Note: the PDK is modified. The flow below ran on ASAP7 with modified .lib files, in which the cells' delays, pin capacitances and power were randomly rescaled. The results are therefore not those of the original ASAP7. The other PDK files (.lef, .gds, wire RC) are unchanged.

File: config.mk
export PLATFORM = asap7
export DESIGN_NAME = dmem_arbiter
export DESIGN_NICKNAME = d
export VERILOG_FILES = /design/src/rtl/dmem_arbiter_pkg.sv /design/src/rtl/dmem_arb_pick.sv /design/src/rtl/dmem_arbiter.sv
export SDC_FILE = /design/constraint.sdc
export NUM_CORES = 1
export LEC_CHECK = 0
export ABC_AREA = 1
export BC_NLDM_LIB_FILES = /design/modified/asap7sc7p5t_AO_RVT_FF_nldm_211120.lib /design/modified/asap7sc7p5t_INVBUF_RVT_FF_nldm_220122.lib /design/modified/asap7sc7p5t_OA_RVT_FF_nldm_211120.lib /design/modified/asap7sc7p5t_SIMPLE_RVT_FF_nldm_211120.lib /design/modified/asap7sc7p5t_SEQ_RVT_FF_nldm_220123.lib
export BUFFER_PORTS_ARGS = -buffer_cell BUFx3_ASAP7_75t_R
export CORE_ASPECT_RATIO = 0.6
export CORE_MARGIN = 0.5
export CORE_UTILIZATION = 40
export CORNER = BC
export DETAILED_ROUTE_END_ITERATION = 10
export HOLD_SLACK_MARGIN = 10.0
export PLACE_DENSITY = 0.82
export SYNTH_ARGS = -nofsm -noshare
export SYNTH_HDL_FRONTEND = slang
export SYNTH_HIERARCHICAL = 1
export SYNTH_MINIMUM_KEEP_SIZE = 0
export SYNTH_SLANG_ARGS = --single-unit
File: constraint.sdc
# times in ps, capacitances in fF
create_clock -name clk -period 630 [get_ports clk]
set_input_delay 0 -clock clk [delete_from_list [all_inputs] [get_ports clk]]
set_output_delay 0 -clock clk [all_outputs]
set_load 1 [all_outputs]
File: src/rtl/dmem_arbiter_pkg.sv
// Owner encoding shared by the data-memory arbiter and its priority picker.
// Pure definitions; no logic or state.
package dmem_arbiter_pkg;

   typedef enum logic [1:0] {
      OWN_NONE = 2'd0,
      OWN_CORE = 2'd1,
      OWN_DMA  = 2'd2
   } owner_e;

endpackage

File: src/rtl/dmem_arb_pick.sv
// Combinational priority decision for one SRAM access slot.
// Zero latency; a losing requester is simply not selected and must hold its request.
module dmem_arb_pick
   import dmem_arbiter_pkg::*;
(
   input  logic   core_req,
   input  logic   dma_req,
   input  logic   lock_q,
   input  logic   burst_open,
   input  logic   starve_full,
   output owner_e owner
);

   always_comb begin
      owner = OWN_NONE;
      if (lock_q && burst_open && dma_req) begin
         owner = OWN_DMA;
      end else if (dma_req && starve_full) begin
         owner = OWN_DMA;
      end else if (core_req) begin
         owner = OWN_CORE;
      end else if (dma_req) begin
         owner = OWN_DMA;
      end
   end

endmodule

File: src/rtl/dmem_arbiter.sv
// Shares single-port sram0 between the core LOAD/STORE port and the DMA/debug port.
// Grant is same-cycle, read data returns one cycle later; a denied core is stalled, a denied DMA holds its request.
module dmem_arbiter
   import dmem_arbiter_pkg::*;
#(
   parameter int ADDR_W     = 10,
   parameter int DATA_W     = 32,
   parameter int STARVE_LIM = 4,
   parameter int MAX_BURST  = 4
) (
   input  logic              clk,
   input  logic              rst,
   input  logic              core_req,
   input  logic              core_we,
   input  logic [ADDR_W-1:0] core_addr,
   input  logic [DATA_W-1:0] core_wdata,
   output logic              core_gnt,
   output logic              core_stall,
   output logic              core_rvalid,
   output logic [DATA_W-1:0] core_rdata,
   input  logic              dma_req,
   input  logic              dma_we,
   input  logic              dma_lock,
   input  logic [ADDR_W-1:0] dma_addr,
   input  logic [DATA_W-1:0] dma_wdata,
   output logic              dma_gnt,
   output logic              dma_rvalid,
   output logic [DATA_W-1:0] dma_rdata,
   output logic              sram_en,
   output logic              sram_we,
   output logic [ADDR_W-1:0] sram_addr,
   output logic [DATA_W-1:0] sram_wdata,
   input  logic [DATA_W-1:0] sram_rdata
);

   localparam int SW = $clog2(STARVE_LIM + 1);
   localparam int BW = $clog2(MAX_BURST + 1);
   localparam logic [SW-1:0] STARVE_MAX = SW'(STARVE_LIM);
   localparam logic [BW-1:0] BURST_MAX  = BW'(MAX_BURST);

   logic [SW-1:0] starve_q, starve_d;
   logic [BW-1:0] burst_q, burst_d;
   logic          lock_q, lock_d;
   owner_e        rd_owner_q, rd_owner_d;
   logic [DATA_W-1:0] core_rdata_q, core_rdata_d;
   logic [DATA_W-1:0] dma_rdata_q, dma_rdata_d;

   owner_e pick_owner;
   owner_e owner;

   dmem_arb_pick u_pick (
      .core_req    (core_req),
      .dma_req     (dma_req),
      .lock_q      (lock_q),
      .burst_open  (burst_q < BURST_MAX),
      .starve_full (starve_q == STARVE_MAX),
      .owner       (pick_owner)
   );

   // Reset overrides the decision so nothing reaches the SRAM while rst is high.
   assign owner      = rst ? OWN_NONE : pick_owner;
   assign core_gnt   = (owner == OWN_CORE);
   assign dma_gnt    = (owner == OWN_DMA);
   assign core_stall = core_req & ~core_gnt;

   always_comb begin
      sram_en    = 1'b0;
      sram_we    = 1'b0;
      sram_addr  = '0;
      sram_wdata = '0;
      if (core_gnt) begin
         sram_en    = 1'b1;
         sram_we    = core_we;
         sram_addr  = core_addr;
         sram_wdata = core_wdata;
      end else if (dma_gnt) begin
         sram_en    = 1'b1;
         sram_we    = dma_we;
         sram_addr  = dma_addr;
         sram_wdata = dma_wdata;
      end
   end

   // A granted beat without lock ends the burst, so the next locked run starts from zero.
   always_comb begin
      starve_d = '0;
      if (dma_req && !dma_gnt) begin
         starve_d = (starve_q == STARVE_MAX) ? starve_q : starve_q + 1'b1;
      end
      burst_d = '0;
      if (dma_gnt && dma_lock) begin
         burst_d = (burst_q == BURST_MAX) ? burst_q : burst_q + 1'b1;
      end
      lock_d     = dma_gnt & dma_lock;
      rd_owner_d = (sram_en && !sram_we) ? owner : OWN_NONE;
   end

   assign core_rvalid = (rd_owner_q == OWN_CORE) & ~rst;
   assign dma_rvalid  = (rd_owner_q == OWN_DMA) & ~rst;

   always_comb begin
      core_rdata_d = core_rvalid ? sram_rdata : core_rdata_q;
      dma_rdata_d  = dma_rvalid ? sram_rdata : dma_rdata_q;
   end

   assign core_rdata = core_rdata_d;
   assign dma_rdata  = dma_rdata_d;

   always_ff @(posedge clk) begin
      if (rst) begin
         starve_q   <= '0;
         burst_q    <= '0;
         lock_q     <= 1'b0;
         rd_owner_q <= OWN_NONE;
      end else begin
         starve_q   <= starve_d;
         burst_q    <= burst_d;
         lock_q     <= lock_d;
         rd_owner_q <= rd_owner_d;
      end
   end

   // Returned data is a pure datapath hold register; it keeps its value across reset.
   always_ff @(posedge clk) begin
      core_rdata_q <= core_rdata_d;
      dma_rdata_q  <= dma_rdata_d;
   end

endmodule

File: asap7_excerpts/config.mk
# Some lines of asap7/config.mk
# The design's config.mk overrides what is set with ?=.
export DONT_USE_CELLS          = *x1p*_ASAP7* *xp*_ASAP7*
export DONT_USE_CELLS          += SDF* ICG*
export IO_PLACER_H             ?= M4
export IO_PLACER_V             ?= M5
export PLACE_DENSITY ?= 0.60
export MIN_ROUTING_LAYER       ?= M2
export MIN_CLK_ROUTING_LAYER   ?= M4
export MAX_ROUTING_LAYER       ?= M7
File: asap7_excerpts/tech.lef
# Some lines of asap7/lef/asap7_tech_1x_201209.lef
LAYER M2
  TYPE ROUTING ;
  DIRECTION HORIZONTAL ;
  WIDTH 0.018 ;
  PITCH 0.045 0.036 ;
END M2
LAYER M3
  TYPE ROUTING ;
  DIRECTION VERTICAL ;
  PITCH 0.036 ;
  WIDTH 0.018 ;
END M3
LAYER M4
  TYPE ROUTING ;
  DIRECTION HORIZONTAL ;
  PITCH 0.048 ;
  WIDTH 0.024 ;
END M4
LAYER M5
  TYPE ROUTING ;
  DIRECTION VERTICAL ;
  PITCH 0.048 ;
  WIDTH 0.024 ;
END M5
LAYER M6
  TYPE ROUTING ;
  DIRECTION HORIZONTAL ;
  PITCH 0.064 ;
  WIDTH 0.032 ;
END M6
LAYER M7
  TYPE ROUTING ;
  DIRECTION VERTICAL ;
  PITCH 0.064 ;
  WIDTH 0.032 ;
  TYPE ROUTING ;
  DIRECTION VERTICAL ;
END M7
# Some lines of asap7/lef/asap7sc7p5t_28_R_1x_220121a.lef
SITE asap7sc7p5t
  CLASS CORE ;
  SIZE 0.054 BY 0.270 ;
END asap7sc7p5t
File: asap7_excerpts/setRC.tcl
# Some lines of asap7/setRC.tcl
# kohm/um and fF/um, for estimates until the routed wires are extracted.
set_layer_rc -layer M2 -resistance 4.62311E-02 -capacitance 1.84542E-01
set_layer_rc -layer M3 -resistance 3.63251E-02 -capacitance 1.53955E-01
set_layer_rc -layer M4 -resistance 2.03083E-02 -capacitance 1.89434E-01
set_layer_rc -layer M5 -resistance 1.93005E-02 -capacitance 1.71593E-01
set_layer_rc -layer M6 -resistance 1.18619E-02 -capacitance 1.76146E-01
set_layer_rc -layer M7 -resistance 1.25311E-02 -capacitance 1.47030E-01
set_wire_rc -signal -resistance 3.23151E-02 -capacitance 1.73323E-01
set_wire_rc -clock -resistance 5.13971E-02 -capacitance 1.44549E-01
File: asap7_excerpts/modified/cells.lib
/* modified .lib (not the original values) */
/* Excerpt of the modified library that the flow read. Cells: for some kinds of gate, the type with
   the most total area after synthesis. Some cells of the worst setup path after layout are
   included. Some of that path's arcs have their delay table, with only the index points near the
   path's slews and loads. The other tables are samples, cut to their first index points. All files
   have the units and conditions of the first. Other cells, attributes and tables are omitted. */
/* /design/modified/asap7sc7p5t_AO_RVT_FF_nldm_211120.lib (modified) */
library (asap7sc7p5t_AO_RVT_FF_nldm_211120) {
  delay_model : table_lookup;
  capacitive_load_unit (1,ff);
  leakage_power_unit : "1pW";
  time_unit : "1ps";
  voltage_unit : "1V";
  nom_voltage : 0.77;
  lu_table_template (delay_template_7x7_x1) {
    variable_1 : input_net_transition;
    variable_2 : total_output_net_capacitance;
  }
  power_lut_template (power_template_7x7_x1) {
    variable_1 : input_transition_time;
    variable_2 : total_output_net_capacitance;
  }
  cell (AO21x1_ASAP7_75t_R) {
    area : 0.08748;
    pin (Y) {
      direction : output;
      function : "(A1 * A2) + (B)";
      timing () {
        related_pin : "A2";
        timing_sense : positive_unate;
        timing_type : combinational;
        cell_rise (delay_template_7x7_x1) {
          index_1 ("20, 40");
          index_2 ("0.72, 1.44");
          values ( \
            "14.5084, 16.6222", \
            "16.9649, 19.0665" \
          );
        }
      }
    }
    pin (A1) {
      direction : input;
      capacitance : 0.731609;
      rise_capacitance : 0.731609;
      fall_capacitance : 0.721684;
    }
    pin (A2) {
      direction : input;
      capacitance : 0.748324;
      rise_capacitance : 0.748324;
      fall_capacitance : 0.748121;
    }
    pin (B) {
      direction : input;
      capacitance : 0.748666;
      rise_capacitance : 0.739645;
      fall_capacitance : 0.748666;
    }
  }
  cell (AOI22x1_ASAP7_75t_R) {
    area : 0.1458;
    leakage_power () {
      value : 252.768;
    }
    pin (Y) {
      direction : output;
      function : "(!A1 * !B1) + (!A1 * !B2) + (!A2 * !B1) + (!A2 * !B2)";
      internal_power () {
        related_pin : "B2";
        when : "(!A1 * !A2 * B1)";
        rise_power (power_template_7x7_x1) {
          index_1 ("5, 10, 20");
          index_2 ("0.72, 1.44");
          values ( \
            "0.442877, 0.448503", \
            "0.433992, 0.439779", \
            "0.42824, 0.431163" \
          );
        }
      }
    }
    pin (A1) {
      direction : input;
      capacitance : 1.41471;
      rise_capacitance : 1.41471;
      fall_capacitance : 1.39467;
    }
    pin (A2) {
      direction : input;
      capacitance : 1.57525;
      rise_capacitance : 1.57525;
      fall_capacitance : 1.57475;
    }
    pin (B1) {
      direction : input;
      capacitance : 1.30176;
      rise_capacitance : 1.3009;
      fall_capacitance : 1.30176;
    }
    pin (B2) {
      direction : input;
      capacitance : 1.4733;
      rise_capacitance : 1.45606;
      fall_capacitance : 1.4733;
    }
  }
}
/* /design/modified/asap7sc7p5t_INVBUF_RVT_FF_nldm_220122.lib (modified) */
library (asap7sc7p5t_INVBUF_RVT_FF_nldm_211120) {
  lu_table_template (delay_template_7x7_x1) {
    variable_1 : input_net_transition;
    variable_2 : total_output_net_capacitance;
  }
  cell (BUFx12f_ASAP7_75t_R) {
    area : 0.26244;
    leakage_power () {
      value : 913.255;
    }
    pin (Y) {
      direction : output;
      function : "A";
    }
    pin (A) {
      direction : input;
      capacitance : 2.70582;
      rise_capacitance : 2.70582;
      fall_capacitance : 2.70079;
    }
  }
  cell (BUFx3_ASAP7_75t_R) {
    area : 0.08748;
    pin (Y) {
      direction : output;
      function : "A";
      timing () {
        related_pin : "A";
        timing_sense : positive_unate;
        timing_type : combinational;
        cell_fall (delay_template_7x7_x1) {
          index_1 ("10, 20");
          index_2 ("1.44, 2.88");
          values ( \
            "15.8576, 17.7109", \
            "19.4045, 21.2535" \
          );
        }
      }
    }
    pin (A) {
      direction : input;
      capacitance : 0.721254;
      rise_capacitance : 0.721101;
      fall_capacitance : 0.721254;
    }
  }
  cell (INVx1_ASAP7_75t_R) {
    area : 0.04374;
    leakage_power () {
      value : 42.0749;
    }
    pin (Y) {
      direction : output;
      function : "!A";
      timing () {
        related_pin : "A";
        timing_sense : negative_unate;
        timing_type : combinational;
        cell_fall (delay_template_7x7_x1) {
          index_1 ("20, 40");
          index_2 ("0.72, 1.44, 2.88");
          values ( \
            "7.36699, 10.0586, 14.2153", \
            "9.25751, 12.8865, 18.5074" \
          );
        }
      }
    }
    pin (A) {
      direction : input;
      capacitance : 0.622182;
      rise_capacitance : 0.622147;
      fall_capacitance : 0.622182;
    }
  }
}
/* /design/modified/asap7sc7p5t_SIMPLE_RVT_FF_nldm_211120.lib (modified) */
library (asap7sc7p5t_SIMPLE_RVT_FF_nldm_250407) {
  lu_table_template (delay_template_7x7) {
    variable_1 : input_net_transition;
    variable_2 : total_output_net_capacitance;
  }
  power_lut_template (power_template_7x7) {
    variable_1 : input_transition_time;
    variable_2 : total_output_net_capacitance;
  }
  cell (AND3x1_ASAP7_75t_R) {
    area : 0.08748;
    pin (Y) {
      direction : output;
      function : "(A * B * C)";
      timing () {
        related_pin : "B";
        timing_sense : positive_unate;
        timing_type : combinational;
        cell_rise (delay_template_7x7) {
          index_1 ("10, 20, 40");
          index_2 ("1.44, 2.88, 5.76, 11.52");
          values ( \
            "20.7219, 25.2643, 33.4264, 48.9839", \
            "22.6345, 27.1861, 35.345, 50.9263", \
            "25.4606, 30.1162, 38.4513, 54.0835" \
          );
        }
      }
    }
    pin (A) {
      direction : input;
      capacitance : 0.607589;
      rise_capacitance : 0.606752;
      fall_capacitance : 0.607589;
    }
    pin (B) {
      direction : input;
      capacitance : 0.569576;
      rise_capacitance : 0.569576;
      fall_capacitance : 0.559187;
    }
    pin (C) {
      direction : input;
      capacitance : 0.600238;
      rise_capacitance : 0.600238;
      fall_capacitance : 0.589135;
    }
  }
  cell (AND3x4_ASAP7_75t_R) {
    area : 0.20412;
    cell_leakage_power : 325.118;
    leakage_power () {
      value : 325.118;
    }
    pin (Y) {
      direction : output;
      function : "(A * B * C)";
    }
    pin (A) {
      direction : input;
      capacitance : 1.00929;
      rise_capacitance : 1.0074;
      fall_capacitance : 1.00929;
    }
    pin (B) {
      direction : input;
      capacitance : 0.96786;
      rise_capacitance : 0.96786;
      fall_capacitance : 0.93784;
    }
    pin (C) {
      direction : input;
      capacitance : 1.00086;
      rise_capacitance : 1.00086;
      fall_capacitance : 0.969804;
    }
  }
  cell (NAND2x1_ASAP7_75t_R) {
    area : 0.08748;
    cell_leakage_power : 102.962;
    leakage_power () {
      value : 102.962;
    }
    pin (Y) {
      direction : output;
      function : "(!A) + (!B)";
      timing () {
        related_pin : "A";
        timing_sense : negative_unate;
        timing_type : combinational;
        cell_rise (delay_template_7x7) {
          index_1 ("5, 10");
          index_2 ("0.72, 1.44");
          values ( \
            "11.3998, 14.3431", \
            "13.8092, 16.7701" \
          );
        }
      }
    }
    pin (A) {
      direction : input;
      capacitance : 1.06819;
      rise_capacitance : 1.06819;
      fall_capacitance : 1.03486;
    }
    pin (B) {
      direction : input;
      capacitance : 1.06974;
      rise_capacitance : 1.06815;
      fall_capacitance : 1.06974;
    }
  }
  cell (NOR2x1_ASAP7_75t_R) {
    area : 0.08748;
    cell_leakage_power : 90.8283;
    leakage_power () {
      value : 90.8283;
    }
    pin (Y) {
      direction : output;
      function : "(!A * !B)";
      internal_power () {
        related_pin : "B";
        rise_power (power_template_7x7) {
          index_1 ("5, 10, 20");
          index_2 ("0.72, 1.44, 2.88");
          values ( \
            "0.431255, 0.441221, 0.449237", \
            "0.420174, 0.428439, 0.439331", \
            "0.418216, 0.42241, 0.429356" \
          );
        }
      }
    }
    pin (A) {
      direction : input;
      capacitance : 1.26375;
      rise_capacitance : 1.22119;
      fall_capacitance : 1.26375;
    }
    pin (B) {
      direction : input;
      capacitance : 1.28086;
      rise_capacitance : 1.28086;
      fall_capacitance : 1.27859;
    }
  }
  cell (NOR3x2_ASAP7_75t_R) {
    area : 0.2916;
    pin (Y) {
      direction : output;
      function : "(!A * !B * !C)";
      timing () {
        related_pin : "A";
        timing_sense : negative_unate;
        timing_type : combinational;
        cell_fall (delay_template_7x7) {
          index_1 ("10, 20, 40, 80");
          index_2 ("46.08, 92.16");
          values ( \
            "59.5465, 111.771", \
            "62.6492, 114.955", \
            "68.8847, 121.263", \
            "81.4072, 133.774" \
          );
        }
      }
    }
    pin (A) {
      direction : input;
      capacitance : 3.36455;
      rise_capacitance : 3.36455;
      fall_capacitance : 3.35234;
    }
    pin (B) {
      direction : input;
      capacitance : 3.28911;
      rise_capacitance : 3.1741;
      fall_capacitance : 3.28911;
    }
    pin (C) {
      direction : input;
      capacitance : 3.05298;
      rise_capacitance : 2.92891;
      fall_capacitance : 3.05298;
    }
  }
  cell (OR2x2_ASAP7_75t_R) {
    area : 0.08748;
    cell_leakage_power : 245.638;
    leakage_power () {
      value : 245.638;
    }
    pin (Y) {
      direction : output;
      function : "(A) + (B)";
      timing () {
        related_pin : "A";
        timing_sense : positive_unate;
        timing_type : combinational;
        cell_rise (delay_template_7x7) {
          index_1 ("5, 10");
          index_2 ("1.44, 2.88, 5.76");
          values ( \
            "23.8538, 27.7871, 34.7211", \
            "26.4601, 30.3833, 37.3302" \
          );
        }
      }
    }
    pin (A) {
      direction : input;
      capacitance : 0.562637;
      rise_capacitance : 0.550281;
      fall_capacitance : 0.562637;
    }
    pin (B) {
      direction : input;
      capacitance : 0.560601;
      rise_capacitance : 0.560601;
      fall_capacitance : 0.560042;
    }
  }
  cell (XNOR2x2_ASAP7_75t_R) {
    area : 0.16038;
    cell_leakage_power : 240.809;
    leakage_power () {
      value : 240.809;
    }
    pin (Y) {
      direction : output;
      function : "(A * B) + (!A * !B)";
      timing () {
        related_pin : "A";
        timing_sense : non_unate;
        timing_type : combinational;
        cell_rise (delay_template_7x7) {
          index_1 ("5, 10");
          index_2 ("1.44, 2.88, 5.76");
          values ( \
            "20.1132, 22.3126, 26.2613", \
            "21.234, 23.4386, 27.3833" \
          );
        }
      }
    }
    pin (A) {
      direction : input;
      capacitance : 1.14717;
      rise_capacitance : 1.14038;
      fall_capacitance : 1.14717;
    }
    pin (B) {
      direction : input;
      capacitance : 1.0752;
      rise_capacitance : 1.0752;
      fall_capacitance : 0.97331;
    }
  }
}
/* /design/modified/asap7sc7p5t_SEQ_RVT_FF_nldm_220123.lib (modified) */
library (asap7sc7p5t_SEQ_RVT_FF_nldm_220123) {
  lu_table_template (delay_template_7x7) {
    variable_1 : input_net_transition;
    variable_2 : total_output_net_capacitance;
  }
  power_lut_template (passive_power_template_7x1) {
    variable_1 : input_transition_time;
  }
  cell (DFFHQNx1_ASAP7_75t_R) {
    area : 0.2916;
    leakage_power () {
      value : 188.373;
    }
    pin (QN) {
      direction : output;
      function : "IQN";
      timing () {
        related_pin : "CLK";
        timing_sense : non_unate;
        timing_type : rising_edge;
        cell_rise (delay_template_7x7) {
          index_1 ("20, 40");
          index_2 ("2.88, 5.76");
          values ( \
            "43.4038, 51.8836", \
            "46.8541, 55.3329" \
          );
        }
      }
    }
    pin (CLK) {
      direction : input;
      capacitance : 0.642072;
      rise_capacitance : 0.636462;
      fall_capacitance : 0.642072;
      internal_power () {
        when : "(!D * !QN)";
        fall_power (passive_power_template_7x1) {
          index_1 ("5, 10");
          values ( \
            "0.481759, 0.47787" \
          );
        }
      }
    }
    pin (D) {
      direction : input;
      capacitance : 0.76426;
      rise_capacitance : 0.76426;
      fall_capacitance : 0.761685;
    }
    ff (IQN,IQNN) {
      clocked_on : "CLK";
      next_state : "!D";
    }
  }
}
# results with the modified .lib
=== Word-level counts from Yosys, hierarchy flattened ===
Index checks and enable logic that the tools add are counted.

* Flip-flop bits (word level): 73
* Bits of input ports: 123
* Output and inout port bits: 113
* Logic and storage cells: 50

* Add/subtract/negate cells: 2
* Magnitude comparators: 1
* Equality and inequality tests: 6
* Mux-type cells: 15
* Bitwise gates (word level): 9
* Reductions and logical operators: 11

{| class="wikitable"
|+ Operator list
! operator !! number
|-
| 32-bit 2-to-1 mux || 4
|-
| 10-bit 2-to-1 mux || 2
|-
| 2-bit 2-to-1 mux || 5
|-
| 3-bit by 1-bit adder with 3-bit output, second input constant || 2
|-
| 3-bit equality test, second input constant || 2
|-
| 1-bit logical AND || 6
|-
| 2-bit OR reduction || 3
|-
| 1-bit inverter || 5
|-
| 1-bit AND || 4
|-
| 2-bit by 1-bit equality test with 1-bit output, second input constant || 2
|-
| 2-bit equality test, second input constant || 2
|-
| 1-bit 2-to-1 mux || 4
|-
| 3-bit less-than comparator, second input constant || 1
|-
| 1-bit zero test || 2
|}

=== Logic depth before layout (Yosys ltp) ===
* Word-level depth: 12
* Depth in mapped cells: 12
* Gate-level depth less buffers: 11

=== Cells and area by module ===
Netlist, hierarchy kept.

{| class="wikitable"
|+ By module, submodules not included
! module !! times used !! cells each !! area an instance (um2) !! sequential area each (um2)
|-
| dmem_arbiter || 1 || 350 || 48.420 || 21.287
|-
| dmem_arb_pick || 1 || 9 || 0.773 || 0.000
|}

=== Worst setup path after synthesis ===
No wires, ideal clock.

* Path kind: register to register
* Start point: reg starve_q[0]
* End point: reg burst_q[0]
* Library setup time: 14.3 ps
* Arrival time: 195.9 ps
* Data required time: 615.7 ps
* Setup slack: 419.8 ps
* Stages on the path, launching flop included: 12
* Buffers on the path: 2
* Clock period less this slack: 210.2 ps
* Cell sequence: DFFHQNx1 -> AND3x1 -> BUFx2 -> INVx1 -> AOI21x1 -> NOR2x1 -> INVx2 -> INVx2 -> NOR2x1 -> AND3x1 -> BUFx2 -> AND3x1

* Longest elaborated chain between the ends: 9

{| class="wikitable"
|+ Ends and longest elaborated chain
! element !! line !! text
|-
| start: declaration || dmem_arbiter.sv:41 || <nowiki>logic [SW-1:0] starve_q, starve_d;</nowiki>
|-
| start signal: assignment || dmem_arbiter.sv:116 || <nowiki>starve_q <= starve_d;</nowiki>
|-
| 3-bit equality test || dmem_arbiter.sv:56 || <nowiki>.starve_full (starve_q == STARVE_MAX),</nowiki>
|-
| 1-bit logical AND || dmem_arb_pick.sv:18 || <nowiki>end else if (dma_req && starve_full) begin</nowiki>
|-
| 2-bit 2-to-1 mux || dmem_arb_pick.sv:18 ||
|-
| 2-bit 2-to-1 mux || dmem_arb_pick.sv:16 || <nowiki>if (lock_q && burst_open && dma_req) begin</nowiki>
|-
| named net pick_owner[1] || dmem_arbiter.sv:48 || <nowiki>owner_e pick_owner;</nowiki>
|-
| 2-bit 2-to-1 mux || dmem_arbiter.sv:61 || <nowiki>assign owner = rst ? OWN_NONE : pick_owner;</nowiki>
|-
| 2-bit equality test || dmem_arbiter.sv:63 || <nowiki>assign dma_gnt = (owner == OWN_DMA);</nowiki>
|-
| 1-bit logical AND || dmem_arbiter.sv:91 || <nowiki>if (dma_gnt && dma_lock) begin</nowiki>
|-
| 1-bit inverter (no source line) || -- ||
|-
| 2-bit OR reduction (no source line) || -- ||
|-
| end signal: assignment || dmem_arbiter.sv:117 || <nowiki>burst_q <= burst_d;</nowiki>
|-
| end: declaration || dmem_arbiter.sv:42 || <nowiki>logic [BW-1:0] burst_q, burst_d;</nowiki>
|}

The timed path passes the listed nets, and every way through them passes these cells.
A chain may end at the register's enable or synchronous reset.

=== Final worst setup path ===
* Start point: reg starve_q[0]
* End point: out sram_wdata[6]

* Longest elaborated chain between the ends: 8
* Elaborated cells between the ends (all ways): 9
* Classes of those cells: eq/ne: 3; mux: 5; reduce/logical: 1

{| class="wikitable"
|+ Ends and longest elaborated chain
! element !! line !! text
|-
| 3-bit equality test * || dmem_arbiter.sv:56 ||
|-
| 1-bit logical AND * || dmem_arb_pick.sv:18 ||
|-
| 2-bit 2-to-1 mux * || dmem_arb_pick.sv:18 ||
|-
| 2-bit 2-to-1 mux * || dmem_arb_pick.sv:16 ||
|-
| named net pick_owner[0] || dmem_arbiter.sv:48 ||
|-
| 2-bit 2-to-1 mux * || dmem_arbiter.sv:61 ||
|-
| 2-bit equality test || dmem_arbiter.sv:63 ||
|-
| 32-bit 2-to-1 mux || dmem_arbiter.sv:76 || <nowiki>end else if (dma_gnt) begin</nowiki>
|-
| 32-bit 2-to-1 mux * || dmem_arbiter.sv:71 || <nowiki>if (core_gnt) begin</nowiki>
|-
| end: declaration || dmem_arbiter.sv:32 || <nowiki>output logic [DATA_W-1:0] sram_wdata,</nowiki>
|}

The timed path passes the listed nets; every way through them passes the cells marked *.

=== Cells and area after synthesis, for the excerpt's cell types ===
{| class="wikitable"
|+ Instances and area
! cell type !! number !! area (um2)
|-
| DFFHQNx1 || 73 || 21.287
|-
| NOR2x1 || 73 || 6.386
|-
| AOI22x1 || 43 || 6.269
|-
| INVx1 || 55 || 2.406
|-
| AO21x1 || 26 || 2.274
|-
| BUFx12f || 6 || 1.575
|-
| BUFx3 || 11 || 0.962
|-
| AND3x4 || 3 || 0.612
|-
| NOR3x2 || 2 || 0.583
|-
| AND3x1 || 5 || 0.437
|-
| XNOR2x2 || 2 || 0.321
|-
| NAND2x1 || 2 || 0.175
|-
| OR2x2 || 1 || 0.087
|-
| other types (11) || 57 || 5.817
|-
| total || 359 || 49.193
|}

=== Worst setup path after layout, arc by arc ===
With extracted wires. A load is pins plus wire; the timer also models wire resistance, so a delay can differ from the table's value at that load.

* Path kind: register to output
* Launch clock arrival: 55.3 ps

{| class="wikitable"
|+ Arcs
! cell type !! arc !! transitions !! wire delay to the input (ps) !! slew at the input (ps) !! output load (fF) !! cell delay (ps) !! arrival at the output (ps)
|-
| DFFHQNx1 || CLK -> QN || rise -> rise || 0.0 || 21.9 || 4.14 || 47.3 || 102.5
|-
| AND3x1 || B -> Y || rise -> rise || 0.3 || 31.7 || 3.38 || 30.2 || 133.0
|-
| AO21x1 || A2 -> Y || rise -> rise || 0.3 || 25.8 || 1.31 || 16.9 || 150.3
|-
| NOR2x1 || A -> Y || rise -> fall || 0.1 || 10.4 || 5.68 || 19.5 || 169.9
|-
| INVx2 || A -> Y || fall -> rise || 0.6 || 32.6 || 5.26 || 17.7 || 188.2
|-
| NOR3x2 || A -> Y || rise -> fall || 0.6 || 23.7 || 68.60 || 76.4 || 265.2
|-
| AOI22x1 || A1 -> Y || fall -> rise || 25.9 || 211.8 || 0.89 || 33.0 || 324.0
|-
| INVx1 || A -> Y || rise -> fall || 0.1 || 37.1 || 0.73 || 9.0 || 333.2
|-
| BUFx3 || A -> Y || fall -> fall || 0.0 || 11.2 || 1.19 || 15.9 || 349.1
|}

* Arrival time: 349.2 ps
* Data required time: 630.0 ps
* Setup slack: 280.8 ps

# results with the modified .lib
==> flow_results.xml <==
<?xml version="1.0" encoding="UTF-8"?>
<metrics>
  <group name="setup_path">
    <metric name="rrSetupSlack" unit="ps">319</metric>
    <metric name="cp_num_buf_inv" unit="">3</metric>
    <metric name="timing.reg2reg.worst_path_depth" unit="">9</metric>
    <metric name="worst_setup_path_start_kind" unit="">flip-flop</metric>
    <metric name="critPathRequiredTime" unit="ps">630</metric>
    <metric name="crit_slowest_cell" unit="">NOR3x2</metric>
    <metric name="critPathKind" unit="">reg2out</metric>
    <metric name="regToRegStartpoint" unit="">starve_q[0]</metric>
    <metric name="regToRegEndpoint" unit="">rd_owner_q[1]</metric>
    <metric name="critical_path_arrival" unit="ps">349</metric>
    <metric name="cpLargestDelayFamily" unit="">simple AND/OR/NAND/NOR gates</metric>
    <metric name="max_stage_delay" unit="ps">76</metric>
    <metric name="crit_path_end_kind" unit="">primary output</metric>
    <metric name="worst-path-max-fanout" unit="">46</metric>
    <metric name="cp_cell_sequence" unit="">AND3x1 -&gt; AO21x1 -&gt; NOR2x1 -&gt; INVx2 -&gt; NOR3x2 -&gt; AOI22x1 -&gt; INVx1 -&gt; BUFx3</metric>
  </group>
  <group name="synth">
    <metric name="synth.top_cells.by_area" unit="">DFFHQNx1, NOR2x1, AOI22x1</metric>
    <metric name="synthesized_area" unit="um2">49.2</metric>
    <metric name="netlist.top_cell.by_area" unit="">DFFHQNx1</metric>
    <metric name="synth_seq_cells" unit="">73</metric>
    <metric name="synth-warning-count" unit="">33</metric>
    <metric name="synthCells" unit="">359</metric>
    <metric name="mappedNetlistNets" unit="">482</metric>
    <metric name="yosysSeqAreaShare" unit="">0.433</metric>
    <metric name="ys_types" unit="">24</metric>
    <metric name="syn-mean-instance-area" unit="um2">0.137</metric>
    <metric name="netlist.area_leader.share" unit="">0.433</metric>
  </group>
  <group name="clocking">
    <metric name="cts.reportedPaths.clkPinSlew" unit="ps">22</metric>
    <metric name="holdBufCountCts" unit="">131</metric>
    <metric name="tritoncts" unit="">done</metric>
    <metric name="root_buffer_selected_by_cts" unit="">BUFx4</metric>
    <metric name="post_cts_repair_resize_count" unit="">0</metric>
    <metric name="clkSinkCount" unit="">73</metric>
    <metric name="worstSkewPairLatency" unit="ps">55</metric>
    <metric name="h-tree-depth" unit="">3</metric>
    <metric name="cts_post_setup_buffers_inserted" unit="">0</metric>
    <metric name="cts_buffers" unit="">9</metric>
    <metric name="cts-root-to-sink-buffers" unit="">2</metric>
  </group>
  <group name="sta">
    <metric name="timing_worst_slew_pin_value" unit="ps">237</metric>
    <metric name="slew_headroom" unit="">0.258</metric>
    <metric name="period_minus_slack" unit="ps">349</metric>
    <metric name="final.setup_skew" unit="ps">3.16</metric>
    <metric name="slew_viol_final" unit="">0</metric>
    <metric name="period_share" unit="">0.554</metric>
    <metric name="post-route-worst-setup-slack" unit="ps">281</metric>
    <metric name="rsz0062_at_grt" unit="">no</metric>
    <metric name="setup-tns-final" unit="ps">0</metric>
    <metric name="timing.final.hold_violations" unit="">0</metric>
    <metric name="timing.fmax" unit="MHz">2860</metric>
    <metric name="report.final.setup_viol" unit="">0</metric>
  </group>
  <group name="detailed_routing">
    <metric name="drt-wirelength-per-cell" unit="um">1.73</metric>
    <metric name="first_pass_iters" unit="">3</metric>
    <metric name="route.antenna.remaining_nets" unit="">0</metric>
    <metric name="detail_route.wirelength.m2" unit="um">450</metric>
    <metric name="drt_wl_total" unit="mm">1.43</metric>
    <metric name="via_per_inst" unit="">5.91</metric>
    <metric name="detailroute.wirelength.m4" unit="um">196</metric>
    <metric name="drt_iter0_drc" unit="">52</metric>
    <metric name="detailroute.via_count" unit="">4890</metric>
    <metric name="m3WireLength" unit="um">716</metric>
    <metric name="number_of_remaining_drc_errors" unit="">0</metric>
  </group>
  <group name="floorplan">
    <metric name="dieArea" unit="um2">147</metric>
    <metric name="pin_count" unit="">236</metric>
    <metric name="die_span_x" unit="um">15.3</metric>
    <metric name="floorplan.core_area" unit="um2">119</metric>
    <metric name="fp.dieH" unit="um">9.59</metric>
    <metric name="initial_utilization" unit="">0.412</metric>
    <metric name="fp-row-count" unit="">31</metric>
  </group>
  <group name="flow_run">
    <metric name="drv_cap" unit="">0</metric>
  </group>
  <group name="placed_design">
    <metric name="portBuffers" unit="">235</metric>
    <metric name="hpwl_dp" unit="um">953</metric>
    <metric name="place_ws" unit="ps">340</metric>
    <metric name="place_congestion" unit="">0.582</metric>
  </group>
  <group name="worst_hold_path">
    <metric name="hold_end" unit="">core_rdata_q[0]</metric>
    <metric name="worstHoldStart" unit="">sram_rdata[0]</metric>
    <metric name="whs_path_depth" unit="">6</metric>
    <metric name="timing.hold.worst.class" unit="">in2reg</metric>
  </group>
  <group name="power">
    <metric name="ir_drop" unit="mV">2.01</metric>
    <metric name="power.leakage" unit="nW">90.5</metric>
    <metric name="power.density_cell_area" unit="nW/um2">7130</metric>
  </group>
  <group name="final_layout">
    <metric name="antenna_cells" unit="">0</metric>
    <metric name="post_route_cells_drive_above_1_share" unit="">0.633</metric>
    <metric name="fill_cells" unit="">547</metric>
    <metric name="syn2layout_area_growth" unit="%">68.7</metric>
    <metric name="final_nets" unit="">883</metric>
  </group>
  <group name="global_route">
    <metric name="grt_start_max_net_pins" unit="">66</metric>
    <metric name="first_pass_grt_wire_length" unit="mm">2.07</metric>
    <metric name="grt.overflow.total" unit="">0</metric>
    <metric name="grt_pass1_vias" unit="">4702</metric>
    <metric name="grt_util_overall" unit="">0.111</metric>
  </group>
  <group name="run_status">
    <metric name="outcome" unit="">completed</metric>
  </group>
</metrics>
[synthesized netlist by cell type, drive strengths merged]
cell    count
AND4        1
XNOR2       2
NOR2       73
AO21       66
NAND2       2
INV        59
AND3        8
XOR2        1
DFFHQN     73
AND2        1
AOI22      43
OR2         1
BUF        25
NOR3        3
AOI21       1
[cell families (layout without fill, tap and decap cells)]
group	Yosys count	count (layout)	synth area share
compound gates	110	110	0.259
xor+xnor	3	3	0.00978
buf+inv	84	490	0.123
flops	73	73	0.433
simple gates	89	89	0.175
[sequential cells by signal (all words and copies together) (netlist names)]
| signal | flops |
|---|---|
| starve_q | 3 |
| rd_owner_q | 2 |
| dma_rdata_q | 32 |
| burst_q | 3 |
| core_rdata_q | 32 |
| lock_q | 1 |
[final cells by class]
| cell class | instances | area [um2] | share of cell area |
|---|---|---|---|
| Inverter | 59 | 2.67 | 0.0322 |
| Timing Repair Buffer | 415 | 33.7 | 0.406 |
| Clock buffer | 10 | 1.24 | 0.0149 |
| Sequential cell | 73 | 21.3 | 0.257 |
| Tap cell | 62 | 1.81 | 0.0218 |
| Multi-Input combinational cell | 202 | 21.9 | 0.263 |
| Clock inverter | 6 | 0.452 | 0.00545 |
[worst max path at each step]
| stage | end | from | cells past startpoint | slack (ps) |
|---|---|---|---|---|
| final | sram_wdata[6] | starve_q[0] | 8 | 281 |
| after global routing | sram_wdata[3] | starve_q[0] | 8 | 269 |
| after CTS | sram_wdata[24] | starve_q[0] | 8 | 290 |
| after detailed placement | rd_owner_q[1] | starve_q[0] | 8 | 340 |
| after global placement | rd_owner_q[1] | starve_q[0] | 8 | 349 |
| after floorplan | burst_q[0] | starve_q[0] | 11 | 420 |
[worst min-delay path: stages]
cell and delay, ps:
BUFx2 12, BUFx2 14, BUFx2 14, BUFx3 13, BUFx2 15, AO21x1 16
[per-layer routing]
metal	GRT usage	part of all wire
M7	0	0
M6	0	0
M5	0.0355	0.047
M4	0.0757	0.14
M3	0.228	0.50
M2	0.206	0.31
[cell usage in the layout, fill, tap and decap left out, types with 2 or more instances in the layout]
cell type  instances
BUFx3            235
DFFHQNx1          73
AND3x4             3
AO21x2            40
AND3x1             5
NOR3x2             2
NAND2x1            2
NOR2x1            73
BUFx2            180
XNOR2x2            2
AOI22x1           43
BUFx4              9
INVx3              2
INVx5              2
INVx1             56
AO21x1            26
INVx2              4
[power breakdown]
group          switching, mW  internal [mW]  total [mW]  leakage, nW
Sequential            0.0236          0.166       0.189         13.9
Clock                 0.0741         0.0538       0.128         2.17
Combinational          0.108          0.166       0.275         74.4
Total                  0.206          0.386       0.592         90.5
[per-stage QoR]
| stage | hold WS [ps] | total power [mW] | utilization | cell area (um2) | cells |
|---|---|---|---|---|---|
| after floorplan | 5.73 | 0.299 | - | 49.2 | 359 |
| after global placement | 18.9 | 0.415 | 0.571 | 68.2 | 631 |
| after detailed placement | 19.3 | 0.419 | 0.571 | 68.2 | 631 |
| after CTS | -39.9 | 0.579 | 0.666 | 79.4 | 778 |
| after global routing | 14.7 | 0.610 | 0.696 | 83.0 | 827 |
| final | 16.3 | 0.592 | 0.696 | 83.0 | 827 |
No activity file was read; power rests on OpenSTA's default activity.
